File: config.mk
export PLATFORM = ihp-sg13g2
export DESIGN_NAME = fifo_status_ctrl
export DESIGN_NICKNAME = d
export VERILOG_FILES = /design/src/rtl/fifo_pkg.sv /design/src/rtl/fifo_flag_calc.sv /design/src/rtl/fifo_status_ctrl.sv
export SDC_FILE = /design/constraint.sdc
export NUM_CORES = 1
export LEC_CHECK = 0
export ABC_AREA = 1
export CORE_AREA = 20 20 83 86
export DETAILED_ROUTE_END_ITERATION = 8
export DIE_AREA = 0 0 103 106
export DONT_BUFFER_PORTS = 1
export PLACE_DENSITY = 0.73
export SYNTH_ARGS = -nofsm -noshare
export SYNTH_HDL_FRONTEND = slang
export SYNTH_SLANG_ARGS = --single-unit
File: constraint.sdc
create_clock -name i_clk -period 2.64 [get_ports i_clk]
set_input_delay 0.396 -clock i_clk [delete_from_list [all_inputs] [get_ports i_clk]]
set_output_delay 0.396 -clock i_clk [all_outputs]
set_load 0.1 [all_outputs]
File: src/rtl/fifo_pkg.sv
// Shared FIFO sizing helpers: depth from address width, pointer width, threshold legality.
// Used by the status controller and its sibling FIFO blocks.
package fifo_pkg;

    function automatic int fifo_depth(input int addr_width);
        return 1 << addr_width;
    endfunction

    // One extra MSB distinguishes full from empty when the low bits match.
    function automatic int ptr_width(input int addr_width);
        return addr_width + 1;
    endfunction

    function automatic bit af_level_legal(input int addr_width, input int af_level);
        return (af_level >= 1) && (af_level <= fifo_depth(addr_width));
    endfunction

    function automatic bit ae_level_legal(input int addr_width, input int ae_level);
        return (ae_level >= 0) && (ae_level <= fifo_depth(addr_width) - 1);
    endfunction

endpackage

File: src/rtl/fifo_flag_calc.sv
// Occupancy and status flags derived from a pair of wrap-bit pointers.
// Latency: purely combinational. Backpressure: none, evaluates whatever pointers it is given.
module fifo_flag_calc
    import fifo_pkg::*;
#(
    parameter int ADDR_WIDTH = 5,
    parameter int AF_LEVEL   = fifo_depth(ADDR_WIDTH) - 2,
    parameter int AE_LEVEL   = 2
) (
    input  logic [ADDR_WIDTH:0] next_wr_ptr,
    input  logic [ADDR_WIDTH:0] next_rd_ptr,
    output logic [ADDR_WIDTH:0] next_level,
    output logic                next_empty,
    output logic                next_full,
    output logic                next_almost_empty,
    output logic                next_almost_full
);
    localparam int PW = ptr_width(ADDR_WIDTH);
    localparam logic [PW-1:0] AF_THR = PW'(AF_LEVEL);
    localparam logic [PW-1:0] AE_THR = PW'(AE_LEVEL);

    logic low_match;

    always_comb begin
        low_match         = (next_wr_ptr[ADDR_WIDTH-1:0] == next_rd_ptr[ADDR_WIDTH-1:0]);
        // Modular subtraction gives the true occupancy across pointer wrap.
        next_level        = next_wr_ptr - next_rd_ptr;
        next_empty        = low_match && (next_wr_ptr[ADDR_WIDTH] == next_rd_ptr[ADDR_WIDTH]);
        next_full         = low_match && (next_wr_ptr[ADDR_WIDTH] != next_rd_ptr[ADDR_WIDTH]);
        next_almost_full  = (next_level >= AF_THR);
        next_almost_empty = (next_level <= AE_THR);
    end

endmodule

File: src/rtl/fifo_status_ctrl.sv
// FIFO pointer/status controller: owns wr/rd pointers, drives memory enables, registers flags.
// Latency: accepts are combinational, all other outputs update one edge after the request.
// Backpressure: writes refused while full, reads refused while empty; refusals set sticky errors.
module fifo_status_ctrl
    import fifo_pkg::*;
#(
    parameter int ADDR_WIDTH = 5,
    parameter int AF_LEVEL   = fifo_depth(ADDR_WIDTH) - 2,
    parameter int AE_LEVEL   = 2
) (
    input  logic                i_clk,
    input  logic                i_rst_n,
    input  logic                i_wr_en,
    input  logic                i_rd_en,
    input  logic                i_clr_err,
    output logic                o_wr_accept,
    output logic                o_rd_accept,
    output logic [ADDR_WIDTH:0] o_wr_address,
    output logic [ADDR_WIDTH:0] o_rd_address,
    output logic [ADDR_WIDTH:0] o_level,
    output logic                o_empty,
    output logic                o_full,
    output logic                o_almost_empty,
    output logic                o_almost_full,
    output logic                o_overflow,
    output logic                o_underflow
);
    localparam int PW = ptr_width(ADDR_WIDTH);

    if (!af_level_legal(ADDR_WIDTH, AF_LEVEL) || !ae_level_legal(ADDR_WIDTH, AE_LEVEL)) begin : g_bad_cfg
        $error("fifo_status_ctrl: AF_LEVEL/AE_LEVEL outside legal range for ADDR_WIDTH");
    end

    logic [PW-1:0] wr_ptr_nxt;
    logic [PW-1:0] rd_ptr_nxt;
    logic [PW-1:0] level_nxt;
    logic          empty_nxt;
    logic          full_nxt;
    logic          almost_empty_nxt;
    logic          almost_full_nxt;
    logic          wr_reject;
    logic          rd_reject;

    // Accept decisions use only the registered flags, so a same-cycle read never frees a full slot.
    assign o_wr_accept = i_wr_en && !o_full;
    assign o_rd_accept = i_rd_en && !o_empty;
    assign wr_reject   = i_wr_en && o_full;
    assign rd_reject   = i_rd_en && o_empty;

    assign wr_ptr_nxt  = o_wr_address + PW'(o_wr_accept);
    assign rd_ptr_nxt  = o_rd_address + PW'(o_rd_accept);

    fifo_flag_calc #(
        .ADDR_WIDTH (ADDR_WIDTH),
        .AF_LEVEL   (AF_LEVEL),
        .AE_LEVEL   (AE_LEVEL)
    ) u_flag_calc (
        .next_wr_ptr       (wr_ptr_nxt),
        .next_rd_ptr       (rd_ptr_nxt),
        .next_level        (level_nxt),
        .next_empty        (empty_nxt),
        .next_full         (full_nxt),
        .next_almost_empty (almost_empty_nxt),
        .next_almost_full  (almost_full_nxt)
    );

    always_ff @(posedge i_clk) begin
        if (!i_rst_n) begin
            o_wr_address   <= '0;
            o_rd_address   <= '0;
            o_level        <= '0;
            o_empty        <= 1'b1;
            o_full         <= 1'b0;
            o_almost_empty <= 1'b1;
            o_almost_full  <= 1'b0;
            o_overflow     <= 1'b0;
            o_underflow    <= 1'b0;
        end else begin
            o_wr_address   <= wr_ptr_nxt;
            o_rd_address   <= rd_ptr_nxt;
            o_level        <= level_nxt;
            o_empty        <= empty_nxt;
            o_full         <= full_nxt;
            o_almost_empty <= almost_empty_nxt;
            o_almost_full  <= almost_full_nxt;
            // A fresh rejection outranks a clear in the same cycle.
            o_overflow     <= wr_reject || (o_overflow && !i_clr_err);
            o_underflow    <= rd_reject || (o_underflow && !i_clr_err);
        end
    end

endmodule

======== Word level (Yosys, flattened, before mapping) ========
Cells that the tools add are included.
operators by class
  add/subtract/negate cells ............... 3
  magnitude comparators ................... 2
  equality and inequality tests ........... 3
  reductions and logical operators ........ 13
operators by type and width
  cell                count
  $add 6x1->6         2
  $logic_and 1x1->1   8
  $ge 6x5->1 const B  1
  $le 6x2->1 const B  1
  $sub 6x6->6         1
  $eq 5x5->1          1
  $logic_not 1->1     3
  $logic_or 1x1->1    2
  $eq 1x1->1          1
  $ne 1x1->1          1
storage, ports and cells
  bits in registers ....................... 24
  input port bits ......................... 5
  output and inout bits ................... 26
  word-level logic and storage cells ...... 30

======== Longest topological paths before layout ========
Gate-level depths: netlist of the first run.
  word-level depth ........................ 5
  gate-level depth with buffers ........... 14
  depth with buffers taken out ............ 14

======== Modules after synthesis ========
From an unflattened synthesis of the first run, not the netlist that was laid out.
unflattened totals
  cells, all modules ...................... 168
  area total of the unflattened synthesis .. 2387.7 µm²
by module, submodules not included
  module            times used  cells an instance  area each (µm²)  sequential area each (µm²)
  fifo_status_ctrl  1           107                1854.2           1175.7
  fifo_flag_calc    1           61                 533.4            0.0

======== Worst setup path before layout of the first run ========
Ideal clock, no wire load.
  path kind ............................... register to register
  from .................................... register o_full
  to ...................................... register o_almost_empty
  library setup time ...................... 0.118 ns
  arrival ................................. 1.838 ns
  required time ........................... 2.522 ns
  setup slack ............................. 0.684 ns
  cell stages (with the launch flop) ...... 13
  path buffers ............................ 0
  period minus slack after synthesis ...... 1.956 ns
  cells stage by stage .................... dfrbpq_1 -> nor2_2 -> nand3_1 -> nor2_1 -> nand2_2 -> xor2_1 -> nand2b_1 -> nand2_1 -> inv_1 -> nand2_1 -> nand3_1 -> nand2_1 -> nor2_2
between the ends
  longest elaborated chain between the ends .. 5
RTL lines
  what                    line                    text
  from (decl)             fifo_status_ctrl.sv:22  output logic o_full,
  from (signal assigned)  fifo_status_ctrl.sv:83  o_full <= full_nxt;
  $logic_not 1->1         fifo_status_ctrl.sv:45  assign o_wr_accept = i_wr_en && !o_full;
  $logic_and 1x1->1       fifo_status_ctrl.sv:45
  net o_wr_accept         fifo_status_ctrl.sv:16  output logic o_wr_accept,
  $add 6x1->6             fifo_status_ctrl.sv:50  assign wr_ptr_nxt = o_wr_address + PW'(o_wr_accept);
  $sub 6x6->6             fifo_flag_calc.sv:27    next_level = next_wr_ptr - next_rd_ptr;
  $le 6x2->1              fifo_flag_calc.sv:31    next_almost_empty = (next_level <= AE_THR);
  to (signal assigned)    fifo_status_ctrl.sv:84  o_almost_empty <= almost_empty_nxt;
  to (decl)               fifo_status_ctrl.sv:23  output logic o_almost_empty,
The timed path passes the listed nets, and every way through them passes these cells.
A chain may end at the register's enable or synchronous reset.

======== Worst setup path in the final report of the first run ========
  from .................................... register o_full
  to ...................................... register o_empty
between the ends
  longest elaborated chain between the ends .. 5
  elaborated cells on any way between the ends .. 6
  classes of those cells .................. 1 x add/sub; 2 x eq/ne; 3 x reduce/logical
RTL lines
  what                                      line                                        text
  $logic_not 1->1 *                         fifo_status_ctrl.sv:45
  $logic_and 1x1->1 *                       fifo_status_ctrl.sv:45
  $add 6x1->6 *                             fifo_status_ctrl.sv:50
  $eq 5x5->1 or $eq 1x1->1 (tied branches)  fifo_flag_calc.sv:25, fifo_flag_calc.sv:28
  $logic_and 1x1->1 *                       fifo_flag_calc.sv:28                        next_empty = low_match && (next_wr_ptr[ADDR_WIDTH] == next_rd_ptr[ADDR_WIDTH]);
  to (signal assigned)                      fifo_status_ctrl.sv:82                      o_empty <= empty_nxt;
  to (decl)                                 fifo_status_ctrl.sv:21                      output logic o_empty,
Every way passes the cells marked *; elsewhere a longest branch is shown, timed or not.

==> results of run 1 <==
per-stage QoR:
| stage | worst slack [ns] | instances | area (um2) |
|---|---|---|---|
| after floorplan | 0.6839 | 157 | 2368 |
| after global placement | 0.8166 | 159 | 2380 |
| after detailed placement | 0.7751 | 159 | 2380 |
| after CTS | 0.7398 | 164 | 2426 |
| after global routing | 0.5662 | 164 | 2426 |
| final | 0.7593 | 164 | 2426 |
cell type report:
type | instances | share of cell area
inverter | 13 | 0.03216
multi-input combinational | 94 | 0.3807
sequential | 24 | 0.4847
tie | 24 | 0.07180
clock buffer | 5 | 0.01870
timing repair buffer | 4 | 0.01197
state kept, by name (all words and copies together) (netlist names):
| name | cells |
|---|---|
| o_almost_full | 1 |
| o_underflow | 1 |
| o_level | 6 |
| o_almost_empty | 1 |
| o_rd_address | 6 |
| o_empty | 1 |
| o_overflow | 1 |
| o_full | 1 |
| o_wr_address | 6 |
worst register-to-register path: stages, from the launching register on:
cell,delay (ns)
dfrbpq_1,0.45
nor2_2,0.18
nand3_1,0.12
nor2_1,0.15
nand2_2,0.09
xor2_1,0.18
nand2b_1,0.13
nand2_1,0.08
inv_1,0.06
nand4_1,0.13
o21ai_1,0.15
layout by cell type (no fill, tap or decap):
| cell type | count |
|---|---|
| o21ai_1 | 4 |
| xor2_1 | 7 |
| and2_1 | 3 |
| a22oi_1 | 2 |
| nand3_1 | 9 |
| xnor2_1 | 9 |
| inv_4 | 1 |
| nor2b_1 | 1 |
| nand2b_1 | 6 |
| nand4_1 | 4 |
| nand2b_2 | 1 |
| nand2_2 | 6 |
| nand2_1 | 14 |
| nor2_2 | 4 |
| nor2b_2 | 3 |
| dfrbpq_1 | 24 |
| a21oi_1 | 1 |
| nor2_1 | 20 |
| tiehi | 24 |
| buf_1 | 4 |
| inv_2 | 1 |
| inv_1 | 11 |
| buf_2 | 5 |
cell usage after synthesis:
cell type / count / area, um2
nand3_1: 9 / 81.65
xnor2_1: 9 / 130.6
nand2_1: 14 / 101.6
a21oi_1: 1 / 9.072
nand2b_1: 6 / 54.43
nor2b_1: 1 / 9.072
inv_2: 1 / 7.258
buf_2: 1 / 9.072
xor2_1: 7 / 101.6
a22oi_1: 2 / 21.70
nand4_1: 4 / 43.55
nor2_2: 4 / 43.55
and2_1: 3 / 27.22
dfrbpq_1: 24 / 1176
tiehi: 1 / 7.258
nand2_2: 6 / 65.32
nor2_1: 20 / 145.2
o21ai_1: 4 / 36.29
nand2b_2: 1 / 14.52
inv_4: 1 / 10.89
buf_1: 1 / 7.258
inv_1: 11 / 59.88
nor2b_2: 3 / 38.10
where the power goes:
group | internal [mW] | total [mW] | switching, mW
clock | 0.0379 | 0.109 | 0.0708
combinational | 0.0406 | 0.107 | 0.0667
sequential | 0.541 | 0.693 | 0.152
layer usage:
metal / global-route usage / wire length, um / vias up
Metal1: - / - / 475
Metal2: 0.1324 / 1980 / 353
Metal3: 0.06847 / 1400 / 8
Metal4: 0 / 39 / 0
Metal5: 0 / 0 / -
worst paths after layout:
check / startpoint / end / slack, ns / cells after the start
max: o_full$_SDFF_PN0_ / o_empty$_SDFF_PN1_ / 0.76 / 10
min reg2reg: o_overflow$_SDFF_PN0_ / o_overflow$_SDFF_PN0_ / 0.63 / 2
min: i_rst_n / o_wr_address[1]$_SDFF_PN0_ / 0.28 / 1
max reg2reg: o_full$_SDFF_PN0_ / o_empty$_SDFF_PN1_ / 0.76 / 10
cell families after synthesis:
logic type / share of synthesized area
other: 0.003298
AND/OR/NAND/NOR: 0.2836
buffers and inverters: 0.04287
flip-flops: 0.5342
AO/OA/AOI/OAI: 0.03047
XOR/XNOR: 0.1055
==> results.json, run 1 <==
{
  "status": "complete, no violations",
  "track_usage": 0.04778,
  "synth_cell_types": 23,
  "cp_slowest_stage_delay_ns": 0.45,
  "peakVddDrop_mv": 1.888,
  "holdBufCountCts": 0,
  "maxSlewViolCount": 0,
  "wire_per_inst_um": 20.85,
  "crit_slowest_cell": "dfrbpq_1",
  "clk_pin_slew_ns": 0.07,
  "hold-worst-slack_ns": 0.2796,
  "htreeDepth": 2,
  "die_x_um": 103,
  "post-dp-hpwl_mm": 2.865,
  "clock_sinks": 24,
  "port_buffers": 0,
  "fillers": 201,
  "grt_pass1_wl_mm": 5.508,
  "path_class": "flop to flop",
  "path_delay_family": "simple AND/OR/NAND/NOR gates",
  "drv_cap": 0,
  "post_cts.repair.setup_buffers": 0,
  "antenna_left": 0,
  "hold_class": "primary input to flop",
  "drt_pre_antenna_iters": 4,
  "cts_buffers": 5,
  "p_total_mw": 0.9088,
  "ys.warnings.count": 1,
  "power_leakage_nw": 92.03,
  "place.gp.congestion": 0.5141,
  "clock.fmax_mhz": 531.7,
  "multi_input_area_um2": 923.5,
  "drv_fanout": 0,
  "overflow": 0,
  "cp.arrival_ns": 1.93,
  "cts_resized": 0,
  "dr.first_iter.drc_count": 48,
  "seq_area_frac_synth": 0.5342,
  "nets": 171,
  "die_area_um2": 10920,
  "syn_area_per_cell_um2": 16.42,
  "grt_pass1_vias": 840,
  "fin_util": 0.6428,
  "drive_gt1_frac": 0.1280,
  "grt_max_degree": 10,
  "ios": 31,
  "antenna_found_initial": 0,
  "clock_latency_ns": 0.20,
  "wirelength_mm": 3.420,
  "setup_tns_ns": 0,
  "via_count": 836,
  "cts_tree": "done",
  "core-area_um2": 3774,
  "rsz0062_at_grt": "no",
  "path_cells": "nor2_2 > nand3_1 > nor2_1 > nand2_2 > xor2_1 > nand2b_1 > nand2_1 > inv_1 > nand4_1 > o21ai_1",
  "drt-vias-per-instance": 5.098,
  "n_tap_cell": 0,
  "setup_viol": 0,
  "ys_ff_latch": 24,
  "cp_data_required_time_ns": 2.69,
  "critical_path_buf_inv_count": 1,
  "syn_to_final_growth_pct": 10.22,
  "power_density_nw_per_um2": 374.6,
  "seqCellArea_um2": 1176,
  "cp-end-kind": "flop",
  "worstMarginPinSlew_ns": 0.5047,
  "fin_skew_ns": 0.006450,
  "rows": 16,
  "syn_area_um2": 2201,
  "diodes": 0,
  "fin_crit_ns": 1.881,
  "cp-start-kind": "flop",
  "syn_inst": 134,
  "timing.final.crit_share": 0.7124,
  "clockRootBuffer": "buf_2",
  "max_slew_margin": 0.7987,
  "die-height_um": 106,
  "initial_core_util": 0.5832,
  "clock_path_buffers": 2,
  "cp_max_fo": 4,
  "finalHoldViolCount": 0,
  "drc": 0
}
No activity file was read; power rests on OpenSTA's default activity.
==> run 2: changes to the inputs <==
- CORE_AREA: 20 20 83 86 -> unset
- CORE_MARGIN: unset -> 20
- CORE_UTILIZATION: unset -> 55
- DIE_AREA: 0 0 103 106 -> unset
- PLACE_DENSITY: 0.73 -> 0.75
- clock period: 2.64 -> 1.6 ns (I/O delays scaled with it)
==> run 2 against run 1 <==
  * Fmax is 31% higher
  * Combinational power rose by 130%
  * Clock skew up 0.0039 ns
  * Clock power is 81% higher
  * Worst hold slack lost 0.16 ns
  * Sequential share of layout area shrank 2.1 points
  * Critical path depth unchanged
  * Via count grew 7.1%
  * Cell count up 9.1%
  * First-iteration DRC count is 31% lower
  * Die area decreased by 2.3%
==> results.json, run 2 (same netlist as run 1, synthesis figures left out) <==
{
  "status": "complete, no violations",
  "crit_slowest_cell": "dfrbpq_1",
  "wirelength_mm": 3.411,
  "antenna_found_initial": 0,
  "dr.first_iter.drc_count": 33,
  "port_buffers": 0,
  "path_cells": "nand4_1 > nor2b_2 > xnor2_1 > xnor2_1 > nand2_2 > nand2_1 > nand2_1 > nand3_1 > nand2_1 > nor2_2",
  "nets": 184,
  "drt_pre_antenna_iters": 4,
  "diodes": 0,
  "power_density_nw_per_um2": 600.6,
  "path_common_cell": "nand2_1",
  "cp_slowest_stage_delay_ns": 0.23,
  "setup_viol": 0,
  "drive_gt1_frac": 0.1341,
  "worstMarginPinSlew_ns": 0.4438,
  "drc": 0,
  "critical_path_buf_inv_count": 0,
  "max_slew_margin": 0.8230,
  "cp-start-kind": "flop",
  "clockRootBuffer": "buf_2",
  "power_leakage_nw": 87.18,
  "fin_crit_ns": 1.438,
  "core-area_um2": 3803,
  "cts_buffers": 5,
  "clock_latency_ns": 0.20,
  "setup_slack_ns": 0.1617,
  "peakVddDrop_mv": 1.769,
  "clock_path_buffers": 2,
  "grt_max_degree": 10,
  "drv_fanout": 0,
  "path_class": "flop to flop",
  "pre_cts_slack_ns": 0.1581,
  "cts_tree": "done",
  "die-height_um": 103.3,
  "cp.arrival_ns": 1.53,
  "dp.cells": 172,
  "grt_pass1_wl_mm": 5.551,
  "wire_per_inst_um": 19.06,
  "reg_top3": "o_level x6, o_rd_address x6, o_wr_address x6",
  "maxSlewViolCount": 0,
  "clk_pin_slew_ns": 0.07,
  "cp_data_required_time_ns": 1.69,
  "final_cell_mix": "tiehi, dfrbpq_1, nor2_1, buf_1, nand2_1",
  "fin_util": 0.6684,
  "fin_skew_ns": 0.01032,
  "finalHoldViolCount": 0,
  "htreeDepth": 2,
  "antenna_left": 0,
  "layout_commonest_cell": "tiehi",
  "syn_to_final_growth_pct": 15.50,
  "hold_class": "primary input to flop",
  "path_delay_family": "simple AND/OR/NAND/NOR gates",
  "cp_max_fo": 4,
  "timing.final.crit_share": 0.8989,
  "track_usage": 0.04785,
  "post_cts.repair.setup_buffers": 0,
  "p_total_mw": 1.527,
  "drv_cap": 0,
  "post-dp-hpwl_mm": 2.899,
  "n_tap_cell": 0,
  "clock_sinks": 24,
  "rows": 16,
  "clock.fmax_mhz": 695.3,
  "cp-end-kind": "flop",
  "via_count": 895,
  "die_area_um2": 10660,
  "initial_core_util": 0.5787,
  "ios": 31,
  "setup_tns_ns": 0,
  "holdBufCountCts": 0,
  "rsz0062_at_grt": "no",
  "cts_resized": 0,
  "grt_pass1_vias": 929,
  "place.gp.congestion": 0.4988,
  "r2r_slack_ns": 0.16,
  "fin_cells": 179,
  "drt-vias-per-instance": 5.000,
  "die_x_um": 103.3,
  "overflow": 0
}
run 2: cell types whose count changed in the layout (fill, tap and decap cells not counted):
cell / delta
dfrbpq_2: +2
buf_1: +15
nor2_1: -1
nor2_2: +1
dfrbpq_1: -2
run 2: area by class of cell:
class	count	area, um2
Sequential cell	24	1179
Fill cell	203	1261
Inverter	13	78.02
Timing Repair Buffer	17	123.4
Tie cell	24	174.2
Multi-Input combinational cell	94	927.2
Clock buffer	7	59.88
run 2: report_power, final:
part / total [mW] / switching (mW) / internal [mW]
logic: 0.246 / 0.176 / 0.0706
registers: 1.08 / 0.190 / 0.893
clock network: 0.197 / 0.121 / 0.0765
run 2: worst reg2reg max path: stages (launching register included):
cell and delay [ns]:
dfrbpq_1 0.23, nand4_1 0.21, nor2b_2 0.12, xnor2_1 0.16, xnor2_1 0.21, nand2_2 0.10
nand2_1 0.04, nand2_1 0.07, nand3_1 0.06, nand2_1 0.07, nor2_2 0.06
run 2: final timing paths:
| kind | startpoint | to | depth (start not counted) |
|---|---|---|---|
| setup / recovery | o_rd_address[0]$_SDFF_PN0_ | o_almost_empty$_SDFF_PN1_ | 10 |
| hold / removal | i_rst_n | o_wr_address[5]$_SDFF_PN0_ | 1 |
| setup reg to reg | o_rd_address[0]$_SDFF_PN0_ | o_almost_empty$_SDFF_PN1_ | 10 |
| hold reg to reg | o_full$_SDFF_PN0_ | o_overflow$_SDFF_PN0_ | 2 |
run 2: per-layer routing:
| layer | global-route usage | up-vias | routed length [um] |
|---|---|---|---|
| Metal1 | - | 503 | - |
| Metal2 | 0.1329 | 383 | 1950 |
| Metal3 | 0.06753 | 9 | 1408 |
| Metal4 | 0 | 0 | 53 |
| Metal5 | 0 | - | 0 |
run 2: stage by stage:
stage	hold WS, ns	area, um2
after floorplan	0.3684	2375
after global placement	0.3300	2482
after detailed placement	0.3323	2482
after CTS	0.1163	2542
after global routing	0.09138	2542
final	0.1235	2542
==> run 3: changes to the inputs <==
- CTS_CLUSTER_SIZE: unset -> 5
- PLACE_DENSITY: 0.75 -> 0.74
- SYNTH_HIERARCHICAL: unset -> 1
==> run 3 against run 2 <==
  * The flow now finishes with violations (negative setup slack)
  * Die area is 5.2% higher
  * Non-clock buffer count is 26 higher
  * Clock-buffer cell count is 1 higher
  * Utilization is 8.6 points higher
  * Flip-flop and latch count stayed put
  * Combinational power is 16% lower
  * Synthesized cell count is 25% higher
  * Clock power is 6% higher
  * Worst setup slack worse by 0.19 ns
==> results.json, run 3 <==
{
  "status": "finished, violations left",
  "violations": "negative setup slack",
  "antenna_found_initial": 0,
  "critPathLaunch": "o_full$_SDFF_PN0_",
  "max_slew_margin": 0.8215,
  "diodes": 0,
  "cp.arrival_ns": 1.74,
  "yosys.area.top_type": "dfrbpq_1",
  "peakVddDrop_mv": 3.695,
  "ys_ff_latch": 24,
  "grt_max_degree": 14,
  "synth_cell_types": 25,
  "p_seq_frac": 0.696,
  "ios": 31,
  "fin_skew_ns": 0.01327,
  "cts_buffers": 5,
  "syn_to_final_growth_pct": 24.77,
  "timing.rr.end": "o_almost_full$_SDFF_PN0_",
  "layout_commonest_cell": "buf_1",
  "grt_pass1_vias": 1135,
  "pre_cts_slack_ns": -0.06860,
  "drt_pre_antenna_iters": 4,
  "maxSlewViolCount": 0,
  "clock_path_buffers": 2,
  "ys_top_cells_by_count": "inv_1, nand2_1, dfrbpq_1",
  "dr.first_iter.drc_count": 92,
  "syn_area_um2": 2388,
  "cp_data_required_time_ns": 1.71,
  "placed_area_um2": 2731,
  "switching_share": 0.2642,
  "rows": 16,
  "endpoint": "o_almost_full$_SDFF_PN0_",
  "overflow": 0,
  "cp_max_fo": 4,
  "antenna_left": 0,
  "htreeDepth": 2,
  "p_sw_mw": 0.3612,
  "core-area_um2": 3948,
  "pwr-share-comb": 0.152,
  "power_density_nw_per_um2": 459.0,
  "seq_area_frac_synth": 0.4924,
  "holdBufCountCts": 0,
  "pwr-share-clk": 0.153,
  "drt-vias-per-instance": 4.975,
  "post-synth-top-count-cell": "inv_1",
  "n_tap_cell": 0,
  "reg_top3": "o_level x6, o_rd_address x6, o_wr_address x6",
  "synth_area_leaders": "dfrbpq_1, nand2_1, inv_1",
  "die_x_um": 105.9,
  "path_common_cell": "nand2_1",
  "cp-start-kind": "flop",
  "drv_fanout": 0,
  "power_leakage_nw": 74.15,
  "clock_sinks": 24,
  "port_buffers": 0,
  "internal_power_mw": 1.006,
  "metal2Wirelength_mm": 2.544,
  "nets": 244,
  "final_cell_mix": "buf_1, inv_1, nand2_1, tiehi, dfrbpq_1",
  "path_class": "flop to flop",
  "timing.final.crit_share": 1.018,
  "worstMarginPinSlew_ns": 0.4477,
  "via_count": 1194,
  "setup_viol": 2,
  "post-dp-hpwl_mm": 3.422,
  "drv_cap": 0,
  "cp_slowest_stage_delay_ns": 0.21,
  "clockRootBuffer": "buf_2",
  "clock_latency_ns": 0.21,
  "die_area_um2": 11210,
  "rsz0062_at_grt": "yes",
  "wl_metal4_um": 204,
  "finalHoldViolCount": 0,
  "fin_crit_ns": 1.629,
  "r2r_slack_ns": -0.03,
  "syn_inst": 168,
  "cts_tree": "done",
  "ys.warnings.count": 4,
  "crit_slowest_cell": "dfrbpq_2",
  "drive_gt1_frac": 0.1750,
  "r2r_cells": 15,
  "initial_core_util": 0.6048,
  "fin_area_um2": 2979,
  "clk_pin_slew_ns": 0.08,
  "syn_area_per_cell_um2": 14.21,
  "hold_class": "primary input to flop",
  "rr_startpoint": "o_full$_SDFF_PN0_",
  "wirelength_mm": 4.326,
  "route.metal3.wl_mm": 1.577,
  "setup_slack_ns": -0.02902,
  "track_usage": 0.05744,
  "synth_top_area_share": 0.4924,
  "die-height_um": 105.9,
  "wire_per_inst_um": 18.03,
  "place.gp.congestion": 0.4736,
  "cp-end-kind": "flop",
  "grt_pass1_wl_mm": 6.876,
  "drc": 0,
  "synth_top_flop_cell": "dfrbpq_1",
  "path_cells": "inv_2 > nand3_1 > nor3_2 > buf_1 > buf_1 > nand4_1 > nand2_1 > xor2_1 > buf_1 > buf_1 > nand2_1 > nand2_1 > nand2_1 > nand2_1 > inv_1",
  "clock.fmax_mhz": 613.9
}
-- run 3: cell count changes in the layout (fill, tap and decap cells not counted), sizes merged, moves of 2 or more --
cell	change
buf	+27
xor2	-4
nor2	-2
nand2b	-2
nand2	+11
nor2b	+3
inv	+22
a21oi	+4
o21ai	-3
nor3	+6
-- run 3: kinds of logic (layout without fill, tap and decap cells) --
logic type      after synthesis  in the layout  synth area share
compound gates                8              8           0.03416
xor+xnor                     12             12           0.07295
buf+inv                      37             86           0.08891
flops                        24             24            0.4924
other cells                   1             24          0.003040
simple gates                 86             86            0.3085
-- run 3: what timing repair did --
action                                  4_1_cts  5_1_grt
setup buffers                                 5       16
resized for setup                             0       10
pin swaps                                     2       15
endpoints found under the setup margin        2        6
-- run 3: power by group through the flow --
stage | registers [mW] | clock network (mW) | logic [mW]
CTS | 0.954 | 0.217 | 0.200
global placement | 0.969 | 0 | 0.193
finish | 0.951 | 0.209 | 0.207
global route | 0.951 | 0.244 | 0.228
detailed placement | 0.971 | 0 | 0.198
floorplan | 1.00 | 0 | 0.131
-- run 3: layout make-up --
type / instances / area, um2
fill: 184 / 968.9
inverter: 35 / 205.0
tie: 24 / 174.2
sequential: 24 / 1185
clock buffer: 8 / 67.13
timing repair buffer: 43 / 315.7
multi-input combinational: 106 / 1032
-- run 3: worst min path at each step --
stage | from | endpoint | slack (ns) | cells after the start
after CTS | i_rst_n | o_empty$_SDFF_PN1_ | 0.09 | 1
after global routing | i_rst_n | o_empty$_SDFF_PN1_ | 0.07 | 1
after global placement | o_wr_address[2]$_SDFF_PN0_ | o_wr_address[2]$_SDFF_PN0_ | 0.31 | 2
after detailed placement | o_wr_address[0]$_SDFF_PN0_ | o_wr_address[0]$_SDFF_PN0_ | 0.32 | 2
final | i_rst_n | o_almost_empty$_SDFF_PN1_ | 0.09 | 1
after floorplan | i_rst_n | o_almost_full$_SDFF_PN0_ | 0.32 | 2
-- run 3: through the flow --
step,hold WS [ns],utilization,power [mW],instances,TNS [ns]
finish,0.09243,0.7546,1.368,240,-0.03672
CTS,0.08733,0.7183,1.370,224,-0.006228
global placement,0.3122,0.6916,1.163,211,0
detailed placement,0.3223,0.6916,1.169,211,-0.1257
global route,0.07354,0.7546,1.423,240,-0.6034
floorplan,0.3194,-,1.134,191,-0.2420
-- run 3: worst max-delay path: cells and delay by family, from the launching register on --
family	cells	cell delay, ns
and+or+nand+nor	8	0.74
DFF	1	0.21
xor gates and xnor gates	1	0.15
buffers and inverters	6	0.45
-- run 3: per-layer routing --
layer | vias up | share of wire | track usage
Metal4 | 0 | 0.047 | 0
Metal2 | 502 | 0.59 | 0.1619
Metal1 | 649 | - | -
Metal3 | 43 | 0.36 | 0.07901
Metal5 | - | 0 | 0
